File: config.mk
export PLATFORM = ihp-sg13g2
export DESIGN_NAME = hazard_stall_unit_flat
export DESIGN_NICKNAME = d
export VERILOG_FILES = /design/src/rtl/hazard_pkg.sv /design/src/rtl/hazard_stall_unit_if.sv /design/src/rtl/hazard_src_decode.sv /design/src/rtl/hazard_stall_unit.sv /design/src/flat_wrapper.sv
export SDC_FILE = /design/constraint.sdc
export NUM_CORES = 1
export LEC_CHECK = 0
export BUFFER_PORTS_ARGS = -buffer_cell sg13g2_buf_2
export CAP_MARGIN = 20
export CORE_AREA = 18 18 81 84
export CTS_CLUSTER_DIAMETER = 40
export DETAILED_ROUTE_END_ITERATION = 12
export DIE_AREA = 0 0 99 102
export PLACE_DENSITY = 0.52
export SLEW_MARGIN = 20
export SYNTH_ARGS = -nofsm -noshare
export SYNTH_HDL_FRONTEND = slang
export SYNTH_SLANG_ARGS = --single-unit
File: constraint.sdc
create_clock -name Clock -period 1.58 [get_ports Clock]
set_input_delay 0.158 -clock Clock [delete_from_list [all_inputs] [get_ports Clock]]
set_output_delay 0.158 -clock Clock [all_outputs]
set_load 0.02 [all_outputs]
File: src/rtl/hazard_pkg.sv
// Shared types and instruction-field constants for the hazard stall unit.
// The optional stall statistics counter is enabled with HAZARD_STATS_EN.
package hazard_pkg;

    typedef enum logic [1:0] {
        IDLE       = 2'd0,
        LOAD_STALL = 2'd1,
        FLUSH      = 2'd2
    } state_t;

    localparam logic [5:0] OP_RTYPE = 6'h00;
    localparam logic [5:0] OP_BEQ   = 6'h04;
    localparam logic [5:0] OP_BNE   = 6'h05;
    localparam logic [5:0] OP_SB    = 6'h28;
    localparam logic [5:0] OP_SH    = 6'h29;
    localparam logic [5:0] OP_SW    = 6'h2B;

    localparam logic [5:0] F_MFHI   = 6'h10;
    localparam logic [5:0] F_MFLO   = 6'h12;
    localparam logic [5:0] F_MULT   = 6'h18;
    localparam logic [5:0] F_MULTU  = 6'h19;

endpackage

File: src/rtl/hazard_stall_unit_if.sv
// ID/EX-side signal bundle between the pipeline (master) and the hazard
// stall unit (slave). StallCount exists only when HAZARD_STATS_EN is defined.
interface hazard_stall_unit_if;

    logic [31:0] ID_Instruction;
    logic        ID_Valid;
    logic        EX_MemRead;
    logic        EX_RegWrite;
    logic [4:0]  EX_RegDest;
    logic        MultStart;
    logic        BranchTaken;
    logic        Stall;
    logic        IDEXBubble;
    logic        IFIDFlush;
    logic        MultBusy;
`ifdef HAZARD_STATS_EN
    logic [31:0] StallCount;

    modport master (
        output ID_Instruction, ID_Valid, EX_MemRead, EX_RegWrite, EX_RegDest,
               MultStart, BranchTaken,
        input  Stall, IDEXBubble, IFIDFlush, MultBusy, StallCount
    );

    modport slave (
        input  ID_Instruction, ID_Valid, EX_MemRead, EX_RegWrite, EX_RegDest,
               MultStart, BranchTaken,
        output Stall, IDEXBubble, IFIDFlush, MultBusy, StallCount
    );
`else
    modport master (
        output ID_Instruction, ID_Valid, EX_MemRead, EX_RegWrite, EX_RegDest,
               MultStart, BranchTaken,
        input  Stall, IDEXBubble, IFIDFlush, MultBusy
    );

    modport slave (
        input  ID_Instruction, ID_Valid, EX_MemRead, EX_RegWrite, EX_RegDest,
               MultStart, BranchTaken,
        output Stall, IDEXBubble, IFIDFlush, MultBusy
    );
`endif

endinterface

File: src/rtl/hazard_src_decode.sv
// Extracts the source registers of the ID-stage instruction and flags
// instructions that depend on the multiplier (mfhi/mflo/mult/multu).
module hazard_src_decode (
    input  logic [31:0] instruction,
    output logic [4:0]  rs,
    output logic [4:0]  rt,
    output logic        rt_used,
    output logic        is_hilo_or_mult
);
    import hazard_pkg::*;

    logic [5:0] opcode;
    logic [5:0] funct;
    logic       unused_fields;

    assign opcode        = instruction[31:26];
    assign funct         = instruction[5:0];
    assign rs            = instruction[25:21];
    assign rt            = instruction[20:16];
    assign unused_fields = ^instruction[15:6];

    // rt is a real source only for R-type, branches that compare two regs, and stores
    always_comb begin
        rt_used = opcode inside {OP_RTYPE, OP_BEQ, OP_BNE, OP_SB, OP_SH, OP_SW};
    end

    // HI/LO reads and new multiplies must wait for the multiplier
    always_comb begin
        is_hilo_or_mult = (opcode == OP_RTYPE) &&
                          (funct inside {F_MFHI, F_MFLO, F_MULT, F_MULTU});
    end

endmodule

File: src/rtl/hazard_stall_unit.sv
// Stall/flush generator beside the ID stage: load-use stalls, multiplier-busy
// stalls and taken-branch squash. All outputs are combinational.
// Optional StallCount statistics port: define HAZARD_STATS_EN.
//
// state      | meaning
// -----------+-------------------------------------------------------------
// IDLE       | no hazard in progress; a load-use hit stalls this cycle
// LOAD_STALL | extra load-use stall cycles (LOAD_LAT > 1), lcnt remaining
// FLUSH      | one cycle after a taken branch; behaves like IDLE otherwise
module hazard_stall_unit #(
    parameter int LOAD_LAT = 1,
    parameter int MULT_LAT = 4
) (
    input logic            Clock,
    input logic            Reset,
    hazard_stall_unit_if.slave hz
);
    import hazard_pkg::*;

    localparam logic [1:0] LCNT_INIT = 2'(LOAD_LAT - 1);
    localparam logic [3:0] MCNT_INIT = 4'(MULT_LAT);

    state_t     state;
    state_t     state_next;
    logic [1:0] lcnt;
    logic [1:0] lcnt_next;
    logic [3:0] mcnt;

    logic [4:0] rs;
    logic [4:0] rt;
    logic       rt_used;
    logic       is_hilo_or_mult;
    logic       load_hit;
    logic       mult_busy;
    logic       mult_hit;
    logic       stall;
    logic       flush;

    hazard_src_decode u_decode (
        .instruction     (hz.ID_Instruction),
        .rs              (rs),
        .rt              (rt),
        .rt_used         (rt_used),
        .is_hilo_or_mult (is_hilo_or_mult)
    );

    assign load_hit  = hz.ID_Valid && hz.EX_MemRead && hz.EX_RegWrite &&
                       (hz.EX_RegDest != 5'd0) &&
                       ((hz.EX_RegDest == rs) || (rt_used && (hz.EX_RegDest == rt)));
    assign mult_busy = (mcnt != 4'd0);
    assign mult_hit  = hz.ID_Valid && mult_busy && is_hilo_or_mult;

    // State register and load-stall counter
    always_ff @(posedge Clock or negedge Reset) begin
        if (!Reset) begin
            state <= IDLE;
            lcnt  <= 2'd0;
        end else begin
            state <= state_next;
            lcnt  <= lcnt_next;
        end
    end

    // Next state and stall/flush decisions; a taken branch overrides everything
    always_comb begin
        state_next = state;
        lcnt_next  = lcnt;
        stall      = 1'b0;
        flush      = 1'b0;
        if (hz.BranchTaken) begin
            flush      = 1'b1;
            state_next = FLUSH;
            lcnt_next  = 2'd0;
        end else begin
            case (state)
                LOAD_STALL: begin
                    stall = 1'b1;
                    if (lcnt <= 2'd1) begin
                        state_next = IDLE;
                        lcnt_next  = 2'd0;
                    end else begin
                        lcnt_next = lcnt - 2'd1;
                    end
                end
                default: begin
                    state_next = IDLE;
                    if (load_hit) begin
                        stall = 1'b1;
                        if (LOAD_LAT > 1) begin
                            state_next = LOAD_STALL;
                            lcnt_next  = LCNT_INIT;
                        end
                    end
                end
            endcase
            if (mult_hit) begin
                stall = 1'b1;
            end
        end
    end

    // Multiplier busy down-counter; independent of the FSM and of branches
    always_ff @(posedge Clock or negedge Reset) begin
        if (!Reset) begin
            mcnt <= 4'd0;
        end else if (hz.MultStart) begin
            mcnt <= MCNT_INIT;
        end else if (mcnt != 4'd0) begin
            mcnt <= mcnt - 4'd1;
        end
    end

    // Outputs forced low while reset is held, regardless of input activity
    assign hz.Stall      = Reset && stall;
    assign hz.IDEXBubble = Reset && stall;
    assign hz.IFIDFlush  = Reset && flush;
    assign hz.MultBusy   = Reset && mult_busy;

`ifdef HAZARD_STATS_EN
    logic [31:0] stall_count;

    // Saturating count of stalled cycles
    always_ff @(posedge Clock or negedge Reset) begin
        if (!Reset) begin
            stall_count <= 32'd0;
        end else if (hz.Stall && (stall_count != 32'hFFFF_FFFF)) begin
            stall_count <= stall_count + 32'd1;
        end
    end

    assign hz.StallCount = stall_count;
`endif

endmodule
File: src/flat_wrapper.sv
// flat-port wrapper written by rule: the top's interface ports become plain ports
module hazard_stall_unit_flat import hazard_pkg::*;
#(
    parameter int LOAD_LAT = 1,
    parameter int MULT_LAT = 4
)
  (Clock, Reset, hz_ID_Instruction, hz_ID_Valid, hz_EX_MemRead, hz_EX_RegWrite, hz_EX_RegDest, hz_MultStart, hz_BranchTaken, hz_Stall, hz_IDEXBubble, hz_IFIDFlush, hz_MultBusy);
  hazard_stall_unit_if hz_i ();
  input logic Clock;
  input logic Reset;
  input wire logic [$bits(hz_i.ID_Instruction)-1:0] hz_ID_Instruction;
  input wire logic [$bits(hz_i.ID_Valid)-1:0] hz_ID_Valid;
  input wire logic [$bits(hz_i.EX_MemRead)-1:0] hz_EX_MemRead;
  input wire logic [$bits(hz_i.EX_RegWrite)-1:0] hz_EX_RegWrite;
  input wire logic [$bits(hz_i.EX_RegDest)-1:0] hz_EX_RegDest;
  input wire logic [$bits(hz_i.MultStart)-1:0] hz_MultStart;
  input wire logic [$bits(hz_i.BranchTaken)-1:0] hz_BranchTaken;
  output wire logic [$bits(hz_i.Stall)-1:0] hz_Stall;
  output wire logic [$bits(hz_i.IDEXBubble)-1:0] hz_IDEXBubble;
  output wire logic [$bits(hz_i.IFIDFlush)-1:0] hz_IFIDFlush;
  output wire logic [$bits(hz_i.MultBusy)-1:0] hz_MultBusy;
  assign hz_i.ID_Instruction = hz_ID_Instruction;
  assign hz_i.ID_Valid = hz_ID_Valid;
  assign hz_i.EX_MemRead = hz_EX_MemRead;
  assign hz_i.EX_RegWrite = hz_EX_RegWrite;
  assign hz_i.EX_RegDest = hz_EX_RegDest;
  assign hz_i.MultStart = hz_MultStart;
  assign hz_i.BranchTaken = hz_BranchTaken;
  assign hz_Stall = hz_i.Stall;
  assign hz_IDEXBubble = hz_i.IDEXBubble;
  assign hz_IFIDFlush = hz_i.IFIDFlush;
  assign hz_MultBusy = hz_i.MultBusy;
  hazard_stall_unit #(.LOAD_LAT(LOAD_LAT), .MULT_LAT(MULT_LAT)) u_core (.Clock(Clock), .Reset(Reset), .hz(hz_i));
endmodule
# --- Word level (Yosys, flattened, before mapping) ---
# Cells that the tools add are included.
totals:
  regBits: 8
  input_bits: 44
  output_inout_bits: 4
  wordCells: 51
classes:
  addsub: 2
  order_cmp: 1
  eq_ne: 13
  n_mux: 13
  n_reduce_logical: 19
ops:
  columns: ["op", "count"]
  rows:
  - ["== test 6 x 5 -> 1 bit, second input constant", 4]
  - ["== test 6 bit, second input constant", 3]
  - ["== test 6 x 3 -> 1 bit, second input constant", 2]
  - ["two-way mux 2 bit", 6]
  - ["logical AND 1 bit", 11]
  - ["== test 5 bit", 2]
  - ["two-way mux 4 bit", 2]
  - ["nonzero test 4 bit", 2]
  - ["logical NOT 6 bit", 1]
  - ["nonzero test 6 bit", 1]
  - ["two-way mux 1 bit", 5]
  - ["nonzero test 5 bit", 1]
  - ["nonzero test 2 bit", 2]
  - ["subtractor 4 x 1 -> 4 bit, second input constant", 1]
  - ["inequality test 3 x 2 -> 1 bit, second input constant", 1]
  - ["== test 2 x 1 -> 1 bit, second input constant", 1]
  - ["<= comparator 2 x 1 -> 1 bit, second input constant", 1]
  - ["subtractor 2 x 1 -> 2 bit, second input constant", 1]
  - ["logical OR 1 bit", 1]

# --- Depth between registers and ports, before layout ---
# Gate-level depths: netlist (run 1).
depth:
  ltp_word: 10
  depth_mapped: 7
  depth_no_buf: 6

# --- Cells and area by module ---
# A second synthesis (run 1) with hierarchy kept.
hier_totals:
  hier_cells: 62
  hier_area_um2: 796.5
modules_own_cells:
  columns: ["module", "instances", "cells_each", "area_per_inst_um2", "seq_area_each_um2"]
  rows:
  - ["hazard_stall_unit", 1, 41, 602.3, 196.0]
  - ["hazard_src_decode", 1, 21, 194.1, 0.0]

# --- Worst setup path after synthesis (run 1) ---
# No wires, ideal clock.
synth_timing:
  path_kind: "input port to output port"
  startpoint: "input hz_EX_RegDest[1]"
  endpoint: "output hz_Stall"
  arrival_ps: 967
  required_ps: 1422
  path_slack_ps: 455
  cell_stages: 7
  n_path_buf: 1
  path_cell_list: "xor2_1 > nor4_2 > nand3_1 > o21ai_1 > a22oi_1 > nor3_2 > buf_1"
synth_via:
  elab_chain_cells: 9
  elab_cells_between_ends: 12
  classes_between: "eq/ne: 2; mux: 4; reduce/logical: 6"
synth_rtl:
  columns: ["item", "line_no", "source"]
  rows:
  - ["from (decl)", "flat_wrapper.sv:15", "input wire logic [$bits(hz_i.EX_RegDest)-1:0] hz_EX_RegDest;"]
  - ["== test 5 bit", "hazard_stall_unit.sv:49", "((hz.EX_RegDest == rs) || (rt_used && (hz.EX_RegDest == rt)));"]
  - ["logical AND 1 bit", "hazard_stall_unit.sv:49", null]
  - ["logical OR 1 bit", "hazard_stall_unit.sv:49", null]
  - ["logical AND 1 bit *", "hazard_stall_unit.sv:48", "(hz.EX_RegDest != 5'd0) &&"]
  - ["two-way mux 1 bit *", "hazard_stall_unit.sv:87", "if (load_hit) begin"]
  - ["two-way mux 1 bit *", "hazard_stall_unit.sv:75", "case (state)"]
  - ["two-way mux 1 bit *", "hazard_stall_unit.sv:96", "if (mult_hit) begin"]
  - ["two-way mux 1 bit *", "hazard_stall_unit.sv:70", "if (hz.BranchTaken) begin"]
  - ["logical AND 1 bit *", null, null]
  - ["to (decl)", "flat_wrapper.sv:18", "output wire logic [$bits(hz_i.Stall)-1:0] hz_Stall;"]
# Every way passes the cells marked *; elsewhere a longest branch is shown, timed or not.

# --- Final worst setup path (run 1) ---
layout_timing:
  startpoint: "input hz_EX_RegDest[1]"
  endpoint: "output hz_Stall"
layout_via:
  elab_chain_cells: 9
  elab_cells_between_ends: 12
  classes_between: "eq/ne: 2; mux: 4; reduce/logical: 6"
layout_rtl:
  columns: ["item", "line_no", "source"]
  rows:
  - ["== test 5 bit", "hazard_stall_unit.sv:49", null]
  - ["logical AND 1 bit", "hazard_stall_unit.sv:49", null]
  - ["logical OR 1 bit", "hazard_stall_unit.sv:49", null]
  - ["logical AND 1 bit *", "hazard_stall_unit.sv:48", null]
  - ["two-way mux 1 bit *", "hazard_stall_unit.sv:87", null]
  - ["two-way mux 1 bit *", "hazard_stall_unit.sv:75", null]
  - ["two-way mux 1 bit *", "hazard_stall_unit.sv:96", null]
  - ["two-way mux 1 bit *", "hazard_stall_unit.sv:70", null]
  - ["logical AND 1 bit *", "hazard_stall_unit.sv:114", "assign hz.Stall = Reset && stall;"]
# Marked as above.

==> results of run 1 <==
-- metal layers --
metal	global-route usage (%)	wire, µm	vias to the layer above
Metal4	0	3	0
Metal2	7.804	1216	210
Metal1	-	-	269
Metal5	0	0	-
Metal3	4.831	1031	2
-- power groups by stage --
stage,sequential (µW),clock [µW],combinational (µW)
finish,160,63.2,84.5
CTS,159,63.8,85.2
global placement,161,0,82.9
global route,161,70.0,93.3
floorplan,159,0,40.9
detailed placement,161,0,84.8
-- stage by stage --
| stage | instance area (µm²) | utilization, % | setup WS, ns | instances |
|---|---|---|---|---|
| after global routing | 1081 | 26.97 | 0.2469 | 92 |
| after CTS | 1081 | 26.97 | 0.3676 | 92 |
| after detailed placement | 1054 | 26.29 | 0.3747 | 89 |
| final | 1081 | 26.97 | 0.3933 | 92 |
| after global placement | 1054 | 26.29 | 0.3809 | 89 |
| after floorplan | 725.8 | - | 0.4550 | 53 |
-- final timing paths --
kind,from,end,slack (ns),cells after the start
worst max-delay path,hz_EX_RegDest[1],hz_Stall,0.39,8
worst min-delay path,hz_MultStart,u_core.mcnt[1]$_DFFE_PN0P_,0.16,2
worst max register to register,u_core.mcnt[0]$_DFFE_PN0P_,u_core.mcnt[1]$_DFFE_PN0P_,0.83,3
worst min register to register,u_core.mcnt[3]$_DFFE_PN0P_,u_core.mcnt[3]$_DFFE_PN0P_,0.30,2
max in group asynchronous,Reset,u_core.mcnt[1]$_DFFE_PN0P_,1.32,1
min in group asynchronous,Reset,u_core.mcnt[0]$_DFFE_PN0P_,0.24,1
-- worst max-delay path, stage by stage --
cell	delay (ns)
buf_2	0.08
xor2_1	0.11
nor4_2	0.16
nand3_1	0.09
o21ai_1	0.10
a22oi_1	0.10
nor3_2	0.10
buf_2	0.13
-- cells by family (layout without fill, tap and decap cells) --
group                  after synthesis  count (layout)  synth area share, %
flip-flops                           4               4                27.00
AO/OA/AOI/OAI                        7               7                8.995
AND/OR/NAND/NOR                     26              26                37.50
buffers and inverters                5              44                4.000
XOR/XNOR                            10              10                20.00
multiplexers                         1               1                2.500
-- cell type report --
type / instances / share of cell area, %
Timing Repair Buffer: 37 / 31.04
Sequential cell: 4 / 18.12
Clock buffer: 3 / 2.517
Inverter: 4 / 2.013
Multi-Input combinational cell: 44 / 46.31
-- synthesized netlist by cell type, drive strengths merged --
cell	number
a22oi	1
and2	1
nor3	5
or3	1
o21ai	3
nor4	6
xnor2	3
nand2b	4
xor2	7
nand3	4
nor2	3
a21oi	3
mux2	1
nor2b	1
buf	1
dfrbpq	4
nand2	1
inv	4
==> results.md, run 1 <==
- Die ar.: 10100 µm²
- Max FFs per register: 4
- First-pass detailed-route iteration total: 4
- Critical Path Fanout Max: 3
- ANT cells: 0
- Htree depth: 1
- Worst vdd ir: 1488 µV
- CTS Buffer Depth: 2
- CTS tree: done
- Final min period: 1.187 ns
- Post-Route WL: 2.252 mm
- Hold_ws: 0.1588 ns
- Pins over their fanout limit: 0
- CP arrival: 1.03 ns
- RSZ-0062 raised after global routing: no
- Worst skew pair latency: 0.14 ns
- Site Rows: 17
- Max Slew Vio Count: 0
- Main area contributors after synthesis: dfrbpq_1 (27%), xor2_1 (14%), nor4_1 (6.0%)
- Worst setup EP type: output port
- Initial antenna violation count: 0
- Number of global-route vias before repair: 520
- Slew headroom: 92.34%
- CTS root buffer: buf_2
- Mapped Area: 725.8 µm²
- Total clock buffers created by CTS: 3
- Clock power share: 20.6%
- Hold_buf cts: 0
- Synth cell types: 20
- N_taps: 0
- DRT iter0 DRCs: 18
- Clock tree sinks: 4
- Filler Cell Count: 294
- Synth top area share: 27.00%
- PwrDens: 284.1 nW/µm²
- Die Ht: 102 µm
- Cell taking the most area after synthesis: dfrbpq_1
- Largest registers: u_core.mcnt: 4 flops
- GRT Overall Usage: 3.087%
- Via density: 5.228
- Initial cell density of the core: 18.10%
- Worst-Margin Slew: 0.1920 ns
- Biggest register: u_core.mcnt
- Seq cells post-synth: 4
- Register area: 196.0 µm²
- Critical Path RT: 1.42 ns
- First-pass GRT wire length: 3.319 mm
- Worst setup SP type: input port
- Fin crit share: 75.11%
- Critical path class: in -> out
- Clock Skews: 0.00003965 ns
- Die width: 99 µm
- P_sw: 71.83 µW
- Pwr Total: 307.3 µW
- Switching share of power: 23.38%
- HP Class: in -> reg
- Mapped Nets: 97
- Core Area: 4010 µm²
- Sequential fraction of design power: 51.9%
- GRT Residual Overflow: 0
- Vias: 481
- Leak: 0.1855 µW
- Multi-input logic area: 500.8 µm²
- Final Hold Viols: 0
- Pin count of the biggest net entering global routing: 7
- DRC Markers: 0
- RD Place Congestion: 0.4788
- Wirelength per Cell: 24.48 µm
- Post_cts resized: 0
- Fmax achieved: 842.7 MHz
- Syn_area_per_cell: 13.69 µm²
- TNS Setup: 0 ns
- CTS clock-pin slew for the worst setup and hold paths: 0.03 ns
- Most common cell after layout, fill and taps aside: buf_2
- Setup Fix Bufs, Post-CTS: 0
- Internal: 235.2 µW
- Gate power share: 27.5%
- Post-Synthesis Cells: 53
- Ratio of cells with drive above 1 in the final layout: 46.74%
- HPWL after DPL: 2.048 mm
- Synth warnings: 1
- Status: complete, no violations
- Top-Level Pins: 48
- Total Nets Final: 138
- Commonest cells after routing, fill and taps aside: buf_2 (40), xor2_1 (7)
- Maxcap violations: 0
- Endpoints failing setup: 0
- Synth-to-Final Area Change: 49.00%
- Sequential share of the synthesized area: 27.00%
- Antenna Nets Post-Route: 0
- I/O Buffers: 37
Note: power is estimated with default switching activity, not from simulation.
==> run 2: changes to the inputs <==
--- a/config.mk
+++ b/config.mk
@@ -5,13 +5,14 @@
 export SDC_FILE = /design/constraint.sdc
 export NUM_CORES = 1
 export LEC_CHECK = 0
+export ABC_AREA = 1
 export BUFFER_PORTS_ARGS = -buffer_cell sg13g2_buf_2
 export CAP_MARGIN = 20
 export CORE_AREA = 18 18 81 84
 export CTS_CLUSTER_DIAMETER = 40
 export DETAILED_ROUTE_END_ITERATION = 12
 export DIE_AREA = 0 0 99 102
-export PLACE_DENSITY = 0.52
+export PLACE_DENSITY = 0.55
 export SLEW_MARGIN = 20
 export SYNTH_ARGS = -nofsm -noshare
 export SYNTH_HDL_FRONTEND = slang
==> constraint.sdc (replaced) <==
create_clock -name Clock -period 1.2 [get_ports Clock]
set_input_delay 0.12 -clock Clock [delete_from_list [all_inputs] [get_ports Clock]]
set_output_delay 0.12 -clock Clock [all_outputs]
set_load 0.02 [all_outputs]
==> results.md, run 2 <==
- Hold_ws: 0.1249 ns (-0.03390 ns)
- Max FFs per register: 4 (unchanged)
- Metal4 wire len: 29 µm (+870%)
- Most common cell after layout, fill and taps aside: buf_2
- Synth-to-Final Area Change: 43.08%
- Slew headroom: 94.18% (+1.8 points)
- Compound-Gate Fraction of Synth Area: 7.912% (-1.1 points)
- Total clock buffers created by CTS: 3 (unchanged)
- Crit path cell chain: nor2_1, inv_1, nor2_2, nand2_2, nand4_1, a21oi_2, buf_2
- FF-to-FF End: u_core.mcnt[1]$_DFFE_PN0P_
- Ratio of cells with drive above 1 in the final layout: 47.75% (+1.0 points)
- DRC Markers: 0 (unchanged)
- Crit path launch: u_core.mcnt[0]$_DFFE_PN0P_
- Main area contributors after synthesis: dfrbpq_1 (24%), xnor2_1 (12%), nand2_1 (8.8%)
- RSZ-0062 raised after global routing: no
- Critical path class: reg -> out
- Most used DFF post-synth: dfrbpq_1
- RD Place Congestion: 0.5364 (+12%)
- Antenna Nets Post-Route: 0 (unchanged)
- Critical Path Sink: hz_IDEXBubble
- Post-Route WL: 2.360 mm (+4.8%)
- TNS Setup: 0 ns (unchanged)
- Cell taking the most area after synthesis: dfrbpq_1
- Clock tree sinks: 4 (unchanged)
- Endpoints failing setup: 0 (unchanged)
- First-pass detailed-route iteration total: 4 (unchanged)
- Synth warnings: 1 (unchanged)
- First-pass GRT wire length: 3.700 mm (+11%)
- Sequential share of the synthesized area: 23.74% (-3.3 points)
- Maxcap violations: 0 (unchanged)
- Vias: 530 (+10%)
- CP arrival: 0.91 ns (-0.12 ns)
- Clock Skews: 0.001734 ns (+0.001694 ns)
- Syn_area_per_cell: 11.47 µm² (-16%)
- Via density: 4.775 (-8.7%)
- Area after DPL: 1154 µm² (+9.5%)
- Simple-Gate Fraction of Synth Area: 45.05% (+7.6 points)
- Fmax achieved: 972.6 MHz
- Worst setup margin: 0.1718 ns (-0.2215 ns)
- PwrDens: 362.9 nW/µm² (+28%)
- Metal2 Wirelength: 1.241 mm (+2.1%)
- Wirelength per Cell: 21.26 µm (-13%)
- Core Area: 4010 µm² (unchanged)
- Seq cells post-synth: 4 (unchanged)
- CP peak stage delay: 0.20 ns (+0.04 ns)
- Worst setup EP type: output port
- CTS Buffer Depth: 2 (unchanged)
- Count leader, synth: nand2_1
- Commonest cells in the synthesized netlist: nand2_1 (10), inv_1 (8), nor3_1 (7), xnor2_1 (7)
- Htree depth: 1 (unchanged)
- Final min period: 1.028 ns
- Slowest-stage cell, CP: dfrbpq_1
- Initial cell density of the core: 20.59% (+2.5 points)
- Worst reg-to-reg setup slack: 0.50 ns (-0.33 ns)
- Worst vdd ir: 761.1 µV (-49%)
- Critical Path RT: 1.08 ns (-0.34 ns)
- Xor and xnor area share after synthesis: 14.07% (-5.9 points)
- N_taps: 0 (unchanged)
- GRT Overall Usage: 3.463% (+0.38 points)
- HP Class: in -> reg
- Worst-Margin Slew: 0.1458 ns (-0.04622 ns)
- Die Ht: 102 µm (unchanged)
- Site Rows: 17 (unchanged)
- Post-Synthesis Cells: 72 (+36%)
- Post_cts resized: 0 (unchanged)
- Status: complete, no violations
- Pins over their fanout limit: 0 (unchanged)
- Die ar.: 10100 µm² (unchanged)
- Total Nets Final: 157 (+14%)
- I/O Buffers: 37 (unchanged)
- ANT cells: 0 (unchanged)
- Number of global-route vias before repair: 621 (+19%)
- Worst setup SP type: register
- Hold_buf cts: 0 (unchanged)
- Biggest register: u_core.mcnt
- Pin count of the biggest net entering global routing: 8 (+1)
- Largest family of logic cells by synthesized area: simple AND/OR/NAND/NOR gates
- Initial antenna violation count: 0 (unchanged)
- Die width: 99 µm (unchanged)
- Leak: 0.1791 µW (-3.4%)
- Worst skew pair latency: 0.14 ns (about the same)
- Routed wl Metal3: 1.089 mm (+5.6%)
- Synth top area share: 23.74% (-3.3 points)
- Max Slew Vio Count: 0 (unchanged)
- Mapped Nets: 116 (+20%)
- CTS clock-pin slew for the worst setup and hold paths: 0.03 ns (about the same)
- Fin crit share: 85.68%
- CTS tree: done
- Mapped Area: 825.6 µm² (+14%)
- Setup Fix Bufs, Post-CTS: 0 (unchanged)
- Largest registers: u_core.mcnt: 4 flops
- Final Hold Viols: 0 (unchanged)
- Synth cell types: 20 (unchanged)
- Place WS: 0.2349 ns (-0.1398 ns)
- CTS root buffer: buf_2
- Top-Level Pins: 48 (unchanged)
- Final Util: 29.46% (+2.5 points)
- Mux contribution to synthesized area: 0% (-2.5 points)
- HPWL after DPL: 2.152 mm (+5.1%)
- Critical Path Fanout Max: 3 (unchanged)
- DRT iter0 DRCs: 39 (+21)
- Commonest cells after routing, fill and taps aside: buf_2 (40), nand2_1 (10), inv_1 (8)
- Reg2Reg Launch Point: u_core.mcnt[0]$_DFFE_PN0P_
- Final instance area: 1181 µm² (+9.2%)
- GRT Residual Overflow: 0 (unchanged)
- Reg2Reg Depth: 6 (+3)
## run 2: kinds of logic (layout without fill, tap and decap cells)
group | count (synthesis) | count (layout)
buffers and inverters | 12 | 51
flip-flops | 4 | 4
AND/OR/NAND/NOR | 42 | 42
XOR/XNOR | 8 | 8
AO/OA/AOI/OAI | 6 | 6
## run 2: critical path, delay by kind of cell, from the launching register on
family / cells / cell delay, ns
DFF: 1 / 0.20
and+or+nand+nor: 4 / 0.28
buffers and inverters: 2 / 0.17
AOI/OAI and AO/OA: 1 / 0.11
## run 2: per-stage QoR
step | power, µW | instances
after global placement | 342.6 | 108
after CTS | 430.5 | 111
after global routing | 459.1 | 111
final | 428.7 | 111
after floorplan | 283.4 | 72
after detailed placement | 346.9 | 108
## run 2: worst min path at each step
stage	start	end	slack [ns]	depth (start not counted)
4_1_cts	hz_MultStart	u_core.mcnt[0]$_DFFE_PN0P_	0.12	2
6_report	hz_MultStart	u_core.mcnt[0]$_DFFE_PN0P_	0.12	2
3_5_place_dp	hz_MultStart	u_core.mcnt[0]$_DFFE_PN0P_	0.27	2
3_3_place_gp	u_core.mcnt[0]$_DFFE_PN0P_	u_core.mcnt[0]$_DFFE_PN0P_	0.27	1
2_1_floorplan	hz_MultStart	u_core.mcnt[0]$_DFFE_PN0P_	0.18	1
5_1_grt	hz_MultStart	u_core.mcnt[0]$_DFFE_PN0P_	0.12	2
## run 2: power breakdown
part | switching (µW) | internal (µW) | total [µW]
sequential | 8.68 | 204 | 213
combinational | 65.1 | 67.0 | 132
clock | 34.5 | 48.7 | 83.4
## run 2: area by class of cell
| type | instances | area (µm²) |
|---|---|---|
| Timing Repair Buffer | 37 | 335.7 |
| Clock buffer | 3 | 27.22 |
| Fill cell | 297 | 2829 |
| Inverter | 11 | 68.95 |
| Sequential cell | 4 | 196.0 |
| Multi-Input combinational cell | 56 | 553.4 |
## run 2: per-layer routing
metal | part of all wire, % | global-route usage [%] | vias to the layer above
Metal1 | - | - | 307
Metal3 | 46 | 5.834 | 6
Metal4 | 1.2 | 0 | 0
Metal2 | 53 | 8.228 | 217
Metal5 | 0 | 0 | -
==> run 3: changes to the inputs <==
--- a/config.mk
+++ b/config.mk
@@ -5,14 +5,14 @@
 export SDC_FILE = /design/constraint.sdc
 export NUM_CORES = 1
 export LEC_CHECK = 0
-export ABC_AREA = 1
+export ABC_AREA = 0
 export BUFFER_PORTS_ARGS = -buffer_cell sg13g2_buf_2
 export CAP_MARGIN = 20
 export CORE_AREA = 18 18 81 84
 export CTS_CLUSTER_DIAMETER = 40
 export DETAILED_ROUTE_END_ITERATION = 12
 export DIE_AREA = 0 0 99 102
-export PLACE_DENSITY = 0.55
+export PLACE_DENSITY = 0.52
 export SLEW_MARGIN = 20
 export SYNTH_ARGS = -nofsm -noshare
 export SYNTH_HDL_FRONTEND = slang
==> results.md, run 3 (synthesized netlist as in run 1, its figures left out) <==
- Filler Cell Count: 281 (-5.4%)
- N_taps: 0 (unchanged)
- Crit-path leading delay family: simple AND/OR/NAND/NOR gates
- Die width: 99 µm (unchanged)
- Core Area: 4010 µm² (unchanged)
- Die Ht: 102 µm (unchanged)
- Fmax achieved: 902.6 MHz (-7.2%)
- Stages on worst setup path: 6 (-1)
- GRT Metal2 Usage: 7.381% (-0.85 points)
- HP Class: in -> reg
- Die ar.: 10100 µm² (unchanged)
- Critical Path RT: 1.08 ns (about the same)
- Place WS: 0.06615 ns (-0.1688 ns)
- Worst Hold Launch: hz_MultStart
- Worst setup EP type: output port
- Fin crit share: 92.33% (+6.6 points)
- RD Place Congestion: 0.4788 (-11%)
- Synth-to-Final Area Change: 64.75%
- Final Hold Viols: 0 (unchanged)
- First-pass detailed-route iteration total: 2 (-2)
- Worst vdd ir: 6100 µV (+700%)
- Endpoints failing setup: 0 (unchanged)
- Vias: 457 (-14%)
- Critical path class: reg -> out
- Total clock buffers created by CTS: 3 (unchanged)
- Hold_ws: 0.1221 ns (-0.002776 ns)
- I/O Buffers: 37 (unchanged)
- Clock tree sinks: 4 (unchanged)
- Via density: 4.967 (+4.0%)
- Max FFs per register: 4 (unchanged)
- GR Layer Usage Metal3: 5.017% (-0.82 points)
- Leak: 0.1828 µW (+2.0%)
- Commonest cells after routing, fill and taps aside: buf_2 (36), xor2_1 (7)
- Pin count of the biggest net entering global routing: 7 (-1)
- Worst path bufs/invs: 1 (-1)
- Ratio of cells with drive above 1 in the final layout: 48.91% (+1.2 points)
- Slowest-stage cell, CP: dfrbpq_2
- Post_cts resized: 0 (unchanged)
- Most common cell after layout, fill and taps aside: buf_2
- Multi-input logic area: 511.7 µm² (-7.5%)
- Site Rows: 17 (unchanged)
- Register area: 197.8 µm² (+0.93%)
- Clock Skews: 0.001685 ns (-0.00004932 ns)
- Maxcap violations: 0 (unchanged)
- Status: complete, no violations
- RSZ-0062 raised after global routing: yes
- Largest registers: u_core.mcnt: 4 flops
- Pwr Total: 419.7 µW (-2.1%)
- Worst-Margin Slew: 0.1923 ns (+0.04653 ns)
- PwrDens: 351.0 nW/µm² (-3.3%)
- Hold_buf cts: 0 (unchanged)
- Top-Level Pins: 48 (unchanged)
- Number of global-route vias before repair: 497 (-20%)
- Antenna Nets Post-Route: 0 (unchanged)
- Crit path launch: u_core.mcnt[0]$_DFFE_PN0P_
- Worst setup margin: 0.09206 ns (-0.07978 ns)
- CTS tree: done
- Final min period: 1.108 ns (+0.07978 ns)
- GRT Overall Usage: 3.045% (-0.42 points)
- CTS root buffer: buf_2
- Critical Path Fanout Max: 6 (+3)
- Total Nets Final: 138 (-12%)
- Crit path cell chain: nor4_2, nand2b_1, nor4_2, a22oi_1, nor3_2, buf_2
- CP arrival: 0.99 ns (+0.08 ns)
- Reg2Reg Depth: 3 (-3)
- DRT iter0 DRCs: 30 (-23%)
- Worst setup SP type: register
- Htree depth: 1 (unchanged)
- Biggest register: u_core.mcnt
- First-pass GRT wire length: 3.232 mm (-13%)
- Final instance area: 1196 µm² (+1.2%)
- Most frequent cell on the critical path: nor4_2
- Global routing Metal4 resource utilization: 0% (unchanged)
- Worst hold stages: 2 (unchanged)
- CP peak stage delay: 0.21 ns (about the same)
- Initial cell density of the core: 18.10% (-2.5 points)
- Initial antenna violation count: 0 (unchanged)
- Worst skew pair latency: 0.14 ns (about the same)
- Reg2Reg Launch Point: u_core.mcnt[0]$_DFFE_PN0P_
- Wirelength per Cell: 24.55 µm (+15%)
- ANT cells: 0 (unchanged)
- DRC Markers: 0 (unchanged)
- GRT Residual Overflow: 0 (unchanged)
- CTS Buffer Depth: 2 (unchanged)
- Slew headroom: 92.33% (-1.9 points)
- Max Slew Vio Count: 0 (unchanged)
- Pins over their fanout limit: 0 (unchanged)
- Setup Fix Bufs, Post-CTS: 0 (unchanged)
- CTS clock-pin slew for the worst setup and hold paths: 0.03 ns (about the same)
- Area after DPL: 1054 µm² (-8.6%)
- Grt peak-use layer: Metal2
- Post-Route WL: 2.259 mm (-4.3%)
-- run 3: area by class of cell --
class	instances	area share, %
multi-input combinational	44	42.79
inverter	4	1.821
clock buffer	3	2.276
timing repair buffer	37	36.57
sequential	4	16.54
-- run 3: final timing paths --
| check | end | slack, ns |
|---|---|---|
| max in group asynchronous | u_core.mcnt[2]$_DFFE_PN0P_ | 0.98 |
| min reg2reg | u_core.mcnt[0]$_DFFE_PN0P_ | 0.30 |
| max | hz_Stall | 0.09 |
| min in group asynchronous | u_core.mcnt[0]$_DFFE_PN0P_ | 0.20 |
| min | u_core.mcnt[1]$_DFFE_PN0P_ | 0.12 |
| max reg2reg | u_core.mcnt[1]$_DFFE_PN0P_ | 0.48 |
-- run 3: routing by layer --
layer   wire, µm  vias up
Metal5         0        -
Metal3       992        4
Metal2      1255      185
Metal4        10        0
Metal1         -      268
-- run 3: per-stage QoR --
step / std cells / TNS [ns] / util [%]
after floorplan: 53 / 0 / -
after global placement: 89 / 0 / 26.29
after detailed placement: 89 / 0 / 26.29
after CTS: 92 / 0 / 26.97
after global routing: 92 / -0.04824 / 29.82
final: 92 / 0 / 29.82
-- run 3: power by group --
group          switching, µW  internal, µW
Combinational           48.9          77.8
Sequential              12.3           199
Clock                   32.5          48.7
Total                   93.7           326
